**config.mk**
```make
export PLATFORM = asap7
export DESIGN_NAME = redmule_mx_encoder
export DESIGN_NICKNAME = d
export VERILOG_FILES = /design/src/rtl/redmule_mx_encoder.sv
export SDC_FILE = /design/constraint.sdc
export NUM_CORES = 1
export LEC_CHECK = 0
export ABC_CLOCK_PERIOD_IN_PS = 4700
export BUFFER_PORTS_ARGS = -buffer_cell BUFx2_ASAP7_75t_R
export CAP_MARGIN = 20
export CORE_ASPECT_RATIO = 0.5
export CORE_UTILIZATION = 35
export CORNER = WC
export DETAILED_ROUTE_END_ITERATION = 8
export GPL_ROUTABILITY_DRIVEN = 0
export SLEW_MARGIN = 20
export SYNTH_ARGS = -nofsm -noshare
export SYNTH_HDL_FRONTEND = slang
export SYNTH_SLANG_ARGS = --single-unit
```
**constraint.sdc**
```tcl
# times in ps, capacitances in fF
create_clock -name clk_i -period 4700 [get_ports clk_i]
set_clock_uncertainty 5 [all_clocks]
set_input_delay 705 -clock clk_i [delete_from_list [all_inputs] [get_ports clk_i]]
set_output_delay 705 -clock clk_i [all_outputs]
set_load 0.5 [all_outputs]
```
**src/rtl/redmule_mx_encoder.sv**
```systemverilog
// Streaming FP16 -> MX encoder: NUM_GROUPS beats of NUM_LANES FP16 lanes become one E4M3 value word
// plus one E8M0 shared exponent per beat. Define MX_ENC_RNE_EN for round-to-nearest-even mantissas.
module redmule_mx_encoder #(
    parameter int DATA_W     = 256,
    parameter int BITW       = 16,
    parameter int NUM_LANES  = 8,
    parameter int NUM_ELEMS  = DATA_W / 8,
    parameter int NUM_GROUPS = NUM_ELEMS / NUM_LANES
) (
    input  logic                        clk_i,
    input  logic                        rst_i,
    input  logic                        fp16_valid_i,
    output logic                        fp16_ready_o,
    input  logic [NUM_LANES*BITW-1:0]   fp16_data_i,
    output logic                        mx_val_valid_o,
    input  logic                        mx_val_ready_i,
    output logic [DATA_W-1:0]           mx_val_data_o,
    output logic                        mx_exp_valid_o,
    input  logic                        mx_exp_ready_i,
    output logic [NUM_GROUPS*8-1:0]     mx_exp_data_o
);

    localparam int GRP_W = NUM_LANES * 8;
    localparam int CNT_W = (NUM_GROUPS > 1) ? $clog2(NUM_GROUPS) : 1;
    localparam logic [CNT_W-1:0] LAST_GRP = CNT_W'(NUM_GROUPS - 1);

    typedef enum logic [0:0] {
        COLLECT = 1'b0,
        EMIT    = 1'b1
    } state_e;

    state_e                     state_r;
    logic [CNT_W-1:0]           group_cnt_r;
    logic                       ready_r;
    logic                       val_valid_r;
    logic                       exp_valid_r;
    logic [DATA_W-1:0]          val_data_r;
    logic [NUM_GROUPS*8-1:0]    exp_data_r;

    logic [5:0]                 beat_info_s;
    logic [7:0]                 enc_exp_s;
    logic [GRP_W-1:0]           enc_grp_s;
    logic                       accept_s;
    logic                       val_done_s;
    logic                       exp_done_s;

    // Returns {has_normal_lane, largest biased exponent among normal lanes}.
    function automatic logic [5:0] beat_emax(input logic [NUM_LANES*BITW-1:0] beat);
        logic [4:0] e;
        logic [4:0] emax;
        logic       found;
        emax  = 5'd0;
        found = 1'b0;
        for (int l = 0; l < NUM_LANES; l++) begin
            e = beat[BITW*l+10 +: 5];
            if ((e != 5'd0) && (e != 5'd31)) begin
                found = 1'b1;
                if (e > emax) begin
                    emax = e;
                end
            end
        end
        return {found, emax};
    endfunction

    // One FP16 lane to E4M3 relative to the group maximum; no FP8 subnormals, clamp to +-448.
    function automatic logic [7:0] encode_lane(input logic [15:0] h, input logic [4:0] emax);
        logic signed [5:0] ef;
        logic [7:0]        res;
`ifdef MX_ENC_RNE_EN
        logic              round_up;
        logic [3:0]        mf_rnd;
        logic signed [5:0] ef_rnd;
`endif
        ef = $signed({1'b0, h[14:10]}) - $signed({1'b0, emax}) + 6'sd15;
        if (h[14:10] == 5'd0) begin
            res = {h[15], 7'h00};
        end else if (h[14:10] == 5'd31) begin
            res = {h[15], 7'h7F};
        end else if (ef <= 6'sd0) begin
            res = {h[15], 7'h00};
        end else begin
`ifdef MX_ENC_RNE_EN
            round_up = h[6] & ((|h[5:0]) | h[7]);
            mf_rnd   = {1'b0, h[9:7]} + {3'b000, round_up};
            ef_rnd   = ef + $signed({5'b00000, mf_rnd[3]});
            if ((ef_rnd > 6'sd15) || ((ef_rnd == 6'sd15) && (mf_rnd[2:0] == 3'b111))) begin
                res = {h[15], 7'h7E};
            end else begin
                res = {h[15], ef_rnd[3:0], mf_rnd[2:0]};
            end
`else
            if ((ef == 6'sd15) && (h[9:7] == 3'b111)) begin
                res = {h[15], 7'h7E};
            end else begin
                res = {h[15], ef[3:0], h[9:7]};
            end
`endif
        end
        return res;
    endfunction

    // Combinational encode of the beat currently on the input.
    always_comb begin
        beat_info_s = beat_emax(fp16_data_i);
        if (beat_info_s[5]) begin
            enc_exp_s = {3'b000, beat_info_s[4:0]} + 8'd104;
        end else begin
            enc_exp_s = 8'd0;
        end
        enc_grp_s = {GRP_W{1'b0}};
        for (int l = 0; l < NUM_LANES; l++) begin
            enc_grp_s[8*l +: 8] = encode_lane(fp16_data_i[BITW*l +: BITW], beat_info_s[4:0]);
        end
    end

    // Handshake qualifiers; ready_r is only ever high in COLLECT.
    always_comb begin
        accept_s   = ready_r & fp16_valid_i;
        val_done_s = ~val_valid_r | mx_val_ready_i;
        exp_done_s = ~exp_valid_r | mx_exp_ready_i;
    end

    // Collect/emit state machine with all outputs registered.
    always_ff @(posedge clk_i or posedge rst_i) begin
        if (rst_i) begin
            state_r     <= COLLECT;
            group_cnt_r <= {CNT_W{1'b0}};
            ready_r     <= 1'b0;
            val_valid_r <= 1'b0;
            exp_valid_r <= 1'b0;
            val_data_r  <= {DATA_W{1'b0}};
            exp_data_r  <= {(NUM_GROUPS*8){1'b0}};
        end else begin
            case (state_r)
                COLLECT: begin
                    ready_r <= 1'b1;
                    if (accept_s) begin
                        for (int g = 0; g < NUM_GROUPS; g++) begin
                            if (group_cnt_r == CNT_W'(g)) begin
                                val_data_r[GRP_W*g +: GRP_W] <= enc_grp_s;
                                exp_data_r[8*g +: 8]         <= enc_exp_s;
                            end
                        end
                        if (group_cnt_r == LAST_GRP) begin
                            group_cnt_r <= {CNT_W{1'b0}};
                            state_r     <= EMIT;
                            ready_r     <= 1'b0;
                            val_valid_r <= 1'b1;
                            exp_valid_r <= 1'b1;
                        end else begin
                            group_cnt_r <= group_cnt_r + CNT_W'(1);
                        end
                    end
                end
                EMIT: begin
                    ready_r <= 1'b0;
                    if (val_valid_r && mx_val_ready_i) begin
                        val_valid_r <= 1'b0;
                    end
                    if (exp_valid_r && mx_exp_ready_i) begin
                        exp_valid_r <= 1'b0;
                    end
                    if (val_done_s && exp_done_s) begin
                        state_r <= COLLECT;
                        ready_r <= 1'b1;
                    end
                end
                default: begin
                    state_r     <= COLLECT;
                    group_cnt_r <= {CNT_W{1'b0}};
                    ready_r     <= 1'b0;
                    val_valid_r <= 1'b0;
                    exp_valid_r <= 1'b0;
                end
            endcase
        end
    end

    assign fp16_ready_o   = ready_r;
    assign mx_val_valid_o = val_valid_r;
    assign mx_val_data_o  = val_data_r;
    assign mx_exp_valid_o = exp_valid_r;
    assign mx_exp_data_o  = exp_data_r;

endmodule

```
After elaboration in Yosys (flattened, before gate mapping)

Cells that the tools add are included.

Output and inout port bits: 291
Register bits after elaboration: 294
Input port bits: 133

Bitwise gates (word level): 6
Reductions and logical operators: 43
Mux-type cells: 72
$lt $le $gt $ge: 16
Eq/ne operators: 39
$add $sub $neg: 18

Operators with widths:

| cell                                                           | count |
|---|---|
| two-way mux 7 bit                                              | 32 |
| two-way mux 5 bit                                              | 16 |
| adder 6 x 5 -> 6 bit, second input constant                    | 8 |
| equality test 6 x 5 -> 1 bit, second input constant            | 8 |
| less-or-equal comparator 6 x 1 -> 1 bit, second input constant | 8 |
| subtractor 5 x 5 -> 6 bit                                      | 8 |
| equality test 5 bit, second input constant                     | 8 |
| logical NOT 5 bit                                              | 8 |
| inequality test 5 bit, second input constant                   | 8 |
| nonzero test 5 bit                                             | 8 |
| greater-than comparator 5 bit                                  | 7 |
| equality test 3 bit, second input constant                     | 8 |
| logical AND 1 bit                                              | 19 |
| two-way mux 1 bit                                              | 18 |
| AND reduction 3 bit                                            | 6 |
| adder 5 x 7 -> 8 bit, second input constant                    | 1 |
| two-way mux 8 bit                                              | 1 |
| one-hot mux 1 bit (2 select lines)                             | 4 |
| greater-than comparator 5 x 1 -> 1 bit, second input constant  | 1 |
| equality test 2 bit, second input constant                     | 2 |
| inequality test 2 x 1 -> 1 bit, second input constant          | 2 |
| inequality test 2 bit, second input constant                   | 2 |
| inverter 1 bit                                                 | 3 |
| adder 2 x 1 -> 2 bit, second input constant                    | 1 |
| 6 further kinds                                                | 7 |

Depth between registers and ports, before layout

Gate-level depths: netlist of the first run.

Depth in word-level cells: 32
Depth in mapped cells: 43

Worst setup path after synthesis of the first run

No wires, ideal clock.

Path kind: input-to-reg
Start point: input port fp16_data_i[14]
End point: register val_data_r[244], in the netlist mx_val_data_o[244]
Buffers on the path: 5
Data required time: 4,654.4 ps
Cell stages on the path: 42
Slack: 1,996.6 ps
Arrival time: 2,657.8 ps
Setup time: 40.6 ps
Cell sequence: AND5x1 -> BUFx6f -> OA21x2 -> MAJx2 -> MAJx2 -> OAI21x1 -> AOI221x1 -> OA211x2 -> BUFx6f -> NOR2x2 -> AOI221x1 -> OA21x2 -> OA211x2 -> AO21x2 -> MAJx2 -> AND3x2 -> OA21x2 -> OA33x2 -> [6 not listed] -> AO21x1 -> OA211x2 -> OR3x1 -> OA211x2 -> BUFx3 -> AO21x2 -> BUFx6f -> NOR2x1 -> FAx1 -> OR2x2 -> FAx1 -> XNOR2x2 -> XNOR2x2 -> XNOR2x2 -> AND5x1 -> OR3x1 -> OA21x2 -> OAI22x1

Longest elaborated chain between the ends: 32

RTL lines:

| element                                                                                         | RTL line | source |
|---|---|---|
| start: declaration                                                                              | 14       | `input logic [NUM_LANES*BITW-1:0] fp16_data_i,` |
| greater-than comparator 5 x 1 -> 1 bit (tied with other cells)                                  | 58       | `if (e > emax) begin` |
| two-way mux 5 bit or logical AND 1 bit (tied branches)                                          | 58, 56   |  |
| two-way mux 5 bit (*)                                                                           | 56       | `if ((e != 5'd0) && (e != 5'd31)) begin` |
| greater-than comparator 5 bit                                                                   | 58       |  |
| two-way mux 5 bit                                                                               | 58       |  |
| two-way mux 5 bit (*)                                                                           | 56       |  |
| greater-than comparator 5 bit                                                                   | 58       |  |
| two-way mux 5 bit                                                                               | 58       |  |
| [14 not listed]                                                                                 | --       |  |
| two-way mux 5 bit                                                                               | 58       |  |
| two-way mux 5 bit (*)                                                                           | 56       |  |
| subtractor 5 x 5 -> 6 bit (*)                                                                   | 75       | `ef = $signed({1'b0, h[14:10]}) - $signed({1'b0, emax}) + 6'sd15;` |
| adder 6 x 5 -> 6 bit (*)                                                                        | 75       |  |
| parallel branches: the longest is 3 deep, another holds less-or-equal comparator 6 x 1 -> 1 bit | --       |  |
| two-way mux 7 bit (*)                                                                           | 80       | `end else if (ef <= 6'sd0) begin` |
| two-way mux 7 bit (*)                                                                           | 78       | `end else if (h[14:10] == 5'd31) begin` |
| two-way mux 7 bit (*)                                                                           | 76       | `if (h[14:10] == 5'd0) begin` |
| end signal: assignment                                                                          | 132      | `val_data_r <= {DATA_W{1'b0}};` |
| end signal: indexed assignment                                                                  | 141      | `val_data_r[GRP_W*g +: GRP_W] <= enc_grp_s;` |
| end: declaration                                                                                | 37       | `logic [DATA_W-1:0] val_data_r;` |

Every way passes the cells marked *.
A chain may end at the register's enable or synchronous reset.

Final worst setup path of the first run

Start point: input port fp16_data_i[11]
End point: register val_data_r[136], in the netlist mx_val_data_o[136]

The elaborated chain is that of the path after synthesis.

==> metrics.cfg, run 1 <==
[status]
outcome=finished, final reports clean

[global_routing]
grt_pass1_vias=16900
grt_use_total=0.0967
grt_start_max_net_pins=83
grt_overflow_total=0
grt_pass1_wl_microns=10000

[floorplan]
core_area_sq_um=705
start_util=0.356
die-height_microns=20.9
ioPinCount=424
die_area_sq_um=835
num_rows=69
dieWidth_microns=39.9

[logic_synthesis]
synth.distinct_cells=47
ys.flop_type=DFFASRHQNx1
syn_area_per_cell_sq_um=0.135
synth_seq_cells=290
synth_top_area_share=0.438
yosysTopAreaCell=DFFASRHQNx1
syn_area_sq_um=251
ys_async_sr_fraction=1.00
ys_top_cells_by_area=DFFASRHQNx1 (44%), AO21x1 (8.5%), INVx1 (6.4%), NOR2x1 (6.1%), OA21x2 (4.0%)
ys_warn_count=1
yosysSeqAreaShare=0.438
netlist_instances=1864

[clock_network]
insertion_delay_ps=126
cts.clk_slew.worst_paths_ps=23
cts_resized=0
cts_root_buf=BUFx8
cts.sinks=290
tritoncts=done
htree_num_levels=1
holdBufCountCts=0
clk_path_buf_depth=3
cts_setup_buffers=0
cts_buffers=17

[worst_setup_path]
crit_slowest_cell=AOI21x1
crit_buf_inv=3
critPathArrivalTime_ps=3063
critPathRequiredTime_ps=4805
critPathKind=input port to flip-flop
cp_max_fo=16
crit_path_frequent_cell=MAJx2
end_kind=flip-flop
critical_path.startpoint_type=input port
crit_path_max_incr_delay_ps=116
crit_family=compound AO/OA/AOI/OAI gates

[placed_design]
dp_cells=2609
port_buffers=367
place_ws_ps=1641
hpwl_microns=5300
post_dp_cell_area_sq_um=290

[cells_and_area]
n_antenna_cell=0
drive_above_1_share=0.314
finalNonFillerCells=2642
syn_to_final_growth_pct=18.5
design_area_sq_um=298
fin_nets=2605

[timing]
drv_slew=0
fin_setup_tns_ps=0
min_period_over_period=0.629
finalWorstSetupSlack_ps=1742
hold_viol=0
clock.fmax_mhz=338
relSlewSlack=0.247
worst_hold_slack_ps=78.2
setup_viol=0
min_period_ps=2958
worst_pin_slew_ps=241
rsz0062_at_grt=no

[route]
finalWirelength_microns=6900
drt_pass1_iterations=5
post_drt_wl_per_cell_microns=2.61
drt-initial-drc-count=442
ant_nets=0
drc=0
vias_per_cell=7.25
via_count=19200

[min_path]
hold_path_class=flip-flop to flip-flop

[pwr]
power_density_nw_per_um2=1480
peakVddDrop_uv=556
leakagePower_nw=2750

[flow_run]
maxCapViolations=0

[routing by layer]
layer | track usage | wire (microns) | vias up
M7 | 0 | 0 | -
M6 | 0 | 0 | 0
M5 | 0.0333 | 457 | 2
M4 | 0.0174 | 521 | 395
M3 | 0.204 | 3430 | 1163
M2 | 0.216 | 2490 | 10700
M1 | - | - | 6877
[cell families after synthesis]
| logic type | share of synthesized area |
|---|---|
| other | 0.000174 |
| adders and majority gates | 0.0244 |
| and+or+nand+nor | 0.175 |
| xor gates and xnor gates | 0.0470 |
| buffers and inverters | 0.0986 |
| DFF | 0.438 |
| AOI/OAI and AO/OA | 0.217 |
[power breakdown]
group          switching [mW]  internal [mW]
combinational           0.149          0.137
sequential             0.0150         0.0934
clock                  0.0203         0.0223
total                   0.185          0.253
[per-stage QoR]
| stage | util | total power, mW |
|---|---|---|
| 6_report | 0.422 | 0.440 |
| 5_1_grt | 0.422 | 0.459 |
| 4_1_cts | 0.420 | 0.441 |
| 3_5_place_dp | 0.411 | 0.399 |
| 3_3_place_gp | 0.410 | 0.397 |
| 2_1_floorplan | - | 0.333 |
[sequential cells by signal, indices dropped and copies added, names as in the netlist]
signal	count
mx_val_data_o	256
mx_exp_data_o	28
group_cnt_r	2
fp16_ready_o	1
mx_exp_valid_o	1
mx_val_valid_o	1
state_r	1
[worst register-to-register path, stage by stage, from the launching register on]
cell         delay [ps]
DFFASRHQNx1          87
INVx1                22
AND3x1               72
AND3x1               56
BUFx2                89
BUFx5               149
OA21x2               96
[final cells by class]
type	count	area, sq um
Multi-Input combinational cell	1094	116
Tie cell	290	12.7
Inverter	370	16.3
Sequential cell	290	110
Fill cell	3755	408
Timing Repair Buffer	395	30.2
Tap cell	173	5.04
Clock buffer	25	6.30
Clock inverter	5	0.700
[cells in the mapped netlist (all sizes together), types with 21 or more instances]
library cell	n
INV	370
DFFASRHQN	290
AO21	251
NOR2	178
BUF	109
OA21	98
AND3	74
XNOR2	66
OR2	60
AND2	47
OAI22	41
NAND2	40
MAJ	25
OR3	24
AOI21	21
[placed cells by master (no fill, tap or decap), drive strengths merged, types with 47 or more instances in the layout]
master / n
OR2: 60
AO21: 251
NOR2: 178
INV: 374
XNOR2: 66
OA21: 98
BUF: 420
AND3: 74
DFFASRHQN: 290
AND2: 47
TIEHI: 290
[worst paths after layout]
check                      depth (start not counted)              start  slack (ps)                 end
hold reg to reg                                    1  mx_val_data_o[80]          78   mx_val_data_o[80]
setup / recovery                                  39    fp16_data_i[11]        1742  mx_val_data_o[136]
setup reg to reg                                   6       fp16_ready_o        4089   mx_val_data_o[39]
min in group asynchronous                          2              rst_i         610  mx_val_data_o[137]
hold / removal                                     1  mx_val_data_o[80]          78   mx_val_data_o[80]
max in group asynchronous                          7              rst_i        3685   mx_val_data_o[58]
No activity file was read; power rests on OpenSTA's default activity.
==> run 2: changes to the inputs <==
Settings changed: ABC_CLOCK_PERIOD_IN_PS 4700 to 2810.
Clock period 4700 ps to 2810 ps, I/O delays scaled along.
==> run 2 against run 1 <==
Net effect:
- cell count rose by 0.30%
- wire length increased by 0.36%
- cell area increased by 0.28%
- hold slack improved by 0.24 ps
- combinational power rose by 68%
- die area is the same
- sequential share of layout area is 0.10 points lower
- core utilization up 0.12 points
- critical path type unchanged
- critical endpoint is now mx_val_data_o[168]
- largest cell class unchanged
- largest power group unchanged
==> metrics.cfg, run 2 (synthesis gave the netlist of run 1 again) <==
[status]
outcome=finished, final reports clean

[worst_setup_path]
crit_path_max_incr_delay_ps=96  ; -20 ps
cp_max_fo=16  ; unchanged
crit_slowest_cell=OA211x2
end_kind=flip-flop
critPathArrivalTime_ps=2691  ; -372 ps
crit_path_frequent_cell=MAJx2
critical_path.startpoint_type=input port
critPathRequiredTime_ps=2917  ; -1888 ps
critPathKind=input port to flip-flop

[floorplan]
core_area_sq_um=705  ; unchanged
die-height_microns=20.9  ; unchanged
ioPinCount=424  ; unchanged
dieWidth_microns=39.9  ; unchanged
start_util=0.356  ; unchanged
num_rows=69  ; unchanged
die_area_sq_um=835  ; unchanged

[clock_network]
cts_resized=0  ; unchanged
cts.clk_slew.worst_paths_ps=27  ; +5 ps
insertion_delay_ps=127  ; about the same
holdBufCountCts=0  ; unchanged
htree_num_levels=1  ; unchanged
cts_buffers=17  ; unchanged
tritoncts=done
cts_setup_buffers=0  ; unchanged
cts_root_buf=BUFx8
cts.sinks=290  ; unchanged
clk_path_buf_depth=3  ; unchanged

[pwr]
power_density_nw_per_um2=2480  ; +68%
intPower_mw=0.425  ; +68%
fin_total_pwr_mw=0.739  ; +68%
peakVddDrop_uv=1010  ; +82%
seqPwrFrac=0.246  ; -0.002
sw_frac_of_total=0.421  ; +0.00135
p_sw_mw=0.311  ; +69%
leakagePower_nw=2780  ; +1.2%
clkPwrFrac=0.099  ; +0.002
power_frac_comb=0.655  ; about the same

[timing]
drv_slew=0  ; unchanged
min_period_ps=2584
hold_viol=0  ; unchanged
min_period_over_period=0.920
relSlewSlack=0.240  ; -0.00676
worst_pin_slew_ps=243  ; +2.16 ps
finalWorstSetupSlack_ps=226  ; -1516 ps
rsz0062_at_grt=no
clock.fmax_mhz=387
fin_setup_tns_ps=0  ; unchanged
setup_viol=0  ; unchanged

[global_routing]
grt_pass1_wl_microns=9990  ; -0.37%
grt_pass1_vias=16800  ; -0.54%
grt_overflow_total=0  ; unchanged
grt_use_total=0.0964  ; -0.000294
grt_start_max_net_pins=76  ; -8.4%

[placed_design]
place_ws_ps=116  ; -1525 ps
hpwl_microns=5360  ; +1.2%
port_buffers=367  ; unchanged

[cells_and_area]
largest_register_ff_count=256  ; unchanged
syn_to_final_growth_pct=18.8
drive_above_1_share=0.316  ; +0.00222
layout_commonest_cell=BUFx2
n_antenna_cell=0  ; unchanged
fin_nets=2613  ; +0.31%
final_cell_mix=BUFx2 (385), INVx1 (368), DFFASRHQNx1 (290), TIEHIx1 (290), AO21x1 (245)

[route]
drt-initial-drc-count=448  ; +1.4%
wl_m3_microns=3440  ; +0.29%
post_drt_wl_per_cell_microns=2.61  ; about the same
vias_per_cell=7.29  ; +0.57%
via_count=19300  ; +0.87%
drc=0  ; unchanged
drt_pass1_iterations=4  ; -1
wl_m4_microns=532  ; +2.1%
ant_nets=0  ; unchanged
finalWirelength_microns=6920  ; +0.36%
wl_m2_microns=2500  ; +0.32%

[flow_run]
maxCapViolations=0  ; unchanged

[min_path]
hold_path_class=flip-flop to flip-flop

## run 2: cell count changes in the layout (fill, tap and decap cells not counted), sizes merged
cell and change:
INV +1, CKINVDC -1, BUF +8
## run 2: final timing paths
| kind | slack, ps | cells past startpoint | from | to |
|---|---|---|---|---|
| worst max-delay path | 226 | 38 | fp16_data_i[11] | mx_val_data_o[168] |
| worst min-delay path | 78 | 1 | mx_val_data_o[50] | mx_val_data_o[50] |
| worst max register to register | 2199 | 7 | fp16_ready_o | mx_val_data_o[240] |
| worst min register to register | 78 | 1 | mx_val_data_o[50] | mx_val_data_o[50] |
| max in group asynchronous | 2089 | 8 | rst_i | mx_val_data_o[170] |
| min in group asynchronous | 295 | 2 | rst_i | mx_val_data_o[6] |
## run 2: layout make-up
| class | instances | area [sq um] |
|---|---|---|
| tap | 173 | 5.04 |
| clock buffer | 25 | 6.43 |
| inverter | 370 | 16.3 |
| multi-input combinational | 1094 | 116 |
| sequential | 290 | 110 |
| timing repair buffer | 403 | 31.1 |
| clock inverter | 5 | 0.510 |
| fill | 3604 | 407 |
| tie | 290 | 12.7 |
## run 2: power groups by stage
stage / sequential, mW / combinational (mW) / clock (mW)
2_1_floorplan: 0.182 / 0.373 / 0
3_3_place_gp: 0.183 / 0.480 / 0
3_5_place_dp: 0.184 / 0.483 / 0
4_1_cts: 0.182 / 0.485 / 0.0736
5_1_grt: 0.184 / 0.508 / 0.0762
6_report: 0.182 / 0.485 / 0.0729
## run 2: metrics by stage
stage	hold WS (ps)	std cells	cell area (sq um)	utilization
after CTS	78.9	2646	297	0.421
after detailed placement	79.3	2616	290	0.412
after global placement	78.6	2610	289	0.410
after global routing	79.8	2650	298	0.423
after floorplan	75.2	2153	264	-
final	78.5	2650	298	0.423
## run 2: worst max-delay path: cells and delay by family
kind	cells	cell delay, ps
compound gates	17	1073
fa+ha+maj	6	358
buf+inv	3	125
simple gates	12	693
## run 2: layer usage
layer | vias up | part of all wire | GRT usage
M6 | 0 | 0 | 0
M1 | 6891 | - | -
M7 | - | 0 | 0
M2 | 10800 | 0.36 | 0.217
M3 | 1253 | 0.50 | 0.204
M5 | 0 | 0.065 | 0.0332
M4 | 394 | 0.077 | 0.0156
==> run 3: changes to the inputs <==
==> constraint.sdc (replaced) <==
# times in ps, capacitances in fF
create_clock -name clk_i -period 2810 [get_ports clk_i]
set_clock_uncertainty 5 [all_clocks]
set_input_delay 702.5 -clock clk_i [delete_from_list [all_inputs] [get_ports clk_i]]
set_output_delay 702.5 -clock clk_i [all_outputs]
set_load 0.5 [all_outputs]
==> run 3 against run 2 <==
Net effect:
- critical endpoint unchanged
- critical path type unchanged
- sequential share of layout area shrank 0.21 points
- cell count grew 0.64%
- sequential power is essentially flat
- critical path depth grew 1
- fmax shrank 5.0%
==> metrics.cfg, run 3 (synthesis gave the netlist of run 1 again) <==
[worst_setup_path]
critPathKind=input port to flip-flop
critPathArrivalTime_ps=2826  ; +135 ps
critical_path.startpoint_type=input port
crit_end=mx_val_data_o[168]
crit_path_max_incr_delay_ps=97  ; about the same
end_kind=flip-flop
r2r_slack_ps=2130  ; -69 ps
crit_path_frequent_cell=OA21x2
cp_max_fo=14  ; -2
reg2reg_to=mx_val_data_o[166]
reg2reg_from=fp16_ready_o
reg2reg_depth=7  ; unchanged
crit_slowest_cell=OA211x2
critPathRequiredTime_ps=2915  ; -2 ps
crit_start=fp16_data_i[10]

[route]
wl_m2_microns=2490  ; -0.44%
drt-initial-drc-count=406  ; -9.4%
finalWirelength_microns=6940  ; +0.25%
vias_per_cell=7.32  ; +0.34%
drc=0  ; unchanged
post_drt_wl_per_cell_microns=2.60  ; -0.39%
wl_m4_microns=586  ; +10%
ant_nets=0  ; unchanged
drt_pass1_iterations=4  ; unchanged
wl_m3_microns=3400  ; -1.3%
via_count=19500  ; +0.98%

[flow_run]
maxCapViolations=0  ; unchanged

[cells_and_area]
fin_nets=2630  ; +0.65%
design_area_sq_um=300  ; +0.57%
syn_to_final_growth_pct=19.5
layout_commonest_cell=BUFx2
largest_register_ff_count=256  ; unchanged
utilization=0.426  ; +0.00242
drive_above_1_share=0.321  ; +0.00466
n_antenna_cell=0  ; unchanged
final_cell_mix=BUFx2 (397), INVx1 (368), DFFASRHQNx1 (290), TIEHIx1 (290), AO21x1 (245)
fill_cells=3586  ; -0.50%
finalNonFillerCells=2667  ; +0.64%

[clock_network]
cts.clk_slew.worst_paths_ps=25  ; -2 ps
cts_resized=0  ; unchanged
tritoncts=done
cts_root_buf=BUFx8
htree_num_levels=1  ; unchanged
holdBufCountCts=0  ; unchanged
insertion_delay_ps=127  ; about the same
cts_buffers=17  ; unchanged
clk_path_buf_depth=3  ; unchanged
cts.sinks=290  ; unchanged
cts_setup_buffers=0  ; unchanged

[timing]
hold_viol=0  ; unchanged
relSlewSlack=0.195  ; -0.0457
drv_slew=0  ; unchanged
worst_pin_slew_ps=258  ; +14.6 ps
min_period_ps=2720  ; +136 ps
rsz0062_at_grt=no
worst_hold_slack_ps=78.6  ; +0.123 ps
clock.fmax_mhz=368  ; -5.0%
min_period_over_period=0.968  ; +0.0485
finalWorstSetupSlack_ps=89.6  ; -136 ps
setup_viol=0  ; unchanged

[placed_design]
post_dp_cell_area_sq_um=291  ; +0.14%
port_buffers=367  ; unchanged
hpwl_microns=5340  ; -0.44%
place_ws_ps=-14.7  ; -131 ps
dp_cells=2625  ; +0.34%

[floorplan]
dieWidth_microns=39.9  ; unchanged
start_util=0.356  ; unchanged
num_rows=69  ; unchanged
die_area_sq_um=835  ; unchanged
ioPinCount=424  ; unchanged
die-height_microns=20.9  ; unchanged
core_area_sq_um=705  ; unchanged

[pwr]
peakVddDrop_uv=1040  ; +2.5%
power_density_nw_per_um2=2470  ; -0.43%
leakagePower_nw=2830  ; +1.8%

[global_routing]
grt_use_total=0.0966  ; +0.000234
grt_pass1_wl_microns=10000  ; +0.35%
grt_overflow_total=0  ; unchanged
grt_pass1_vias=17200  ; +2.0%
grt_start_max_net_pins=78  ; +2.6%

[status]
outcome=finished, final reports clean

[min_path]
hold_path_class=flip-flop to flip-flop

[run 3: cell types whose count changed in the layout (fill, tap and decap cells not counted), moves of 2 or more]
cell,before,now
BUFx3,3,5
BUFx10,5,2
BUFx2,385,397
BUFx12f,0,3
[run 3: critical path, delay by kind of cell]
family	cells	cell delay (ps)
adder cells (fa/ha/maj)	4	252
AO/OA/AOI/OAI	17	951
buffers and inverters	4	157
AND/OR/NAND/NOR	14	747
[run 3: worst min-delay path by stage]
stage / startpoint / endpoint / slack, ps / depth (start not counted)
global placement: mx_val_data_o[18] / mx_val_data_o[18] / 79 / 1
global route: mx_val_data_o[80] / mx_val_data_o[80] / 81 / 1
finish: mx_val_data_o[209] / mx_val_data_o[209] / 79 / 1
detailed placement: mx_val_data_o[49] / mx_val_data_o[49] / 79 / 1
floorplan: mx_val_data_o[144] / mx_val_data_o[144] / 75 / 1
CTS: mx_val_data_o[80] / mx_val_data_o[80] / 79 / 1
[run 3: area by class of cell]
type / instances / area [sq um] / share of cell area
repair buffers: 420 / 33.2 / 0.111
clock inverters: 6 / 0.612 / 0.00204
well taps: 173 / 5.04 / 0.0168
inverters: 370 / 16.3 / 0.0542
clock buffers: 24 / 5.99 / 0.0200
multi-input cells: 1094 / 116 / 0.388
flip-flops and latches: 290 / 110 / 0.366
tie cells: 290 / 12.7 / 0.0423
[run 3: power breakdown]
part	internal, mW	switching [mW]
combinational	0.234	0.252
sequential	0.156	0.0250
clock	0.0357	0.0346
[run 3: per-stage QoR]
step	TNS (ps)	power, mW
finish	0	0.740
global route	0	0.770
CTS	0	0.739
detailed placement	-324	0.669
global placement	-35.7	0.666
floorplan	0	0.555
[run 3: metal layers]
metal / share of wire / vias up / GRT usage
M7: 0 / - / 0
M6: 0 / 0 / 0
M5: 0.068 / 0 / 0.0348
M4: 0.084 / 397 / 0.0199
M3: 0.49 / 1304 / 0.201
M2: 0.36 / 10900 / 0.216
M1: - / 6926 / -
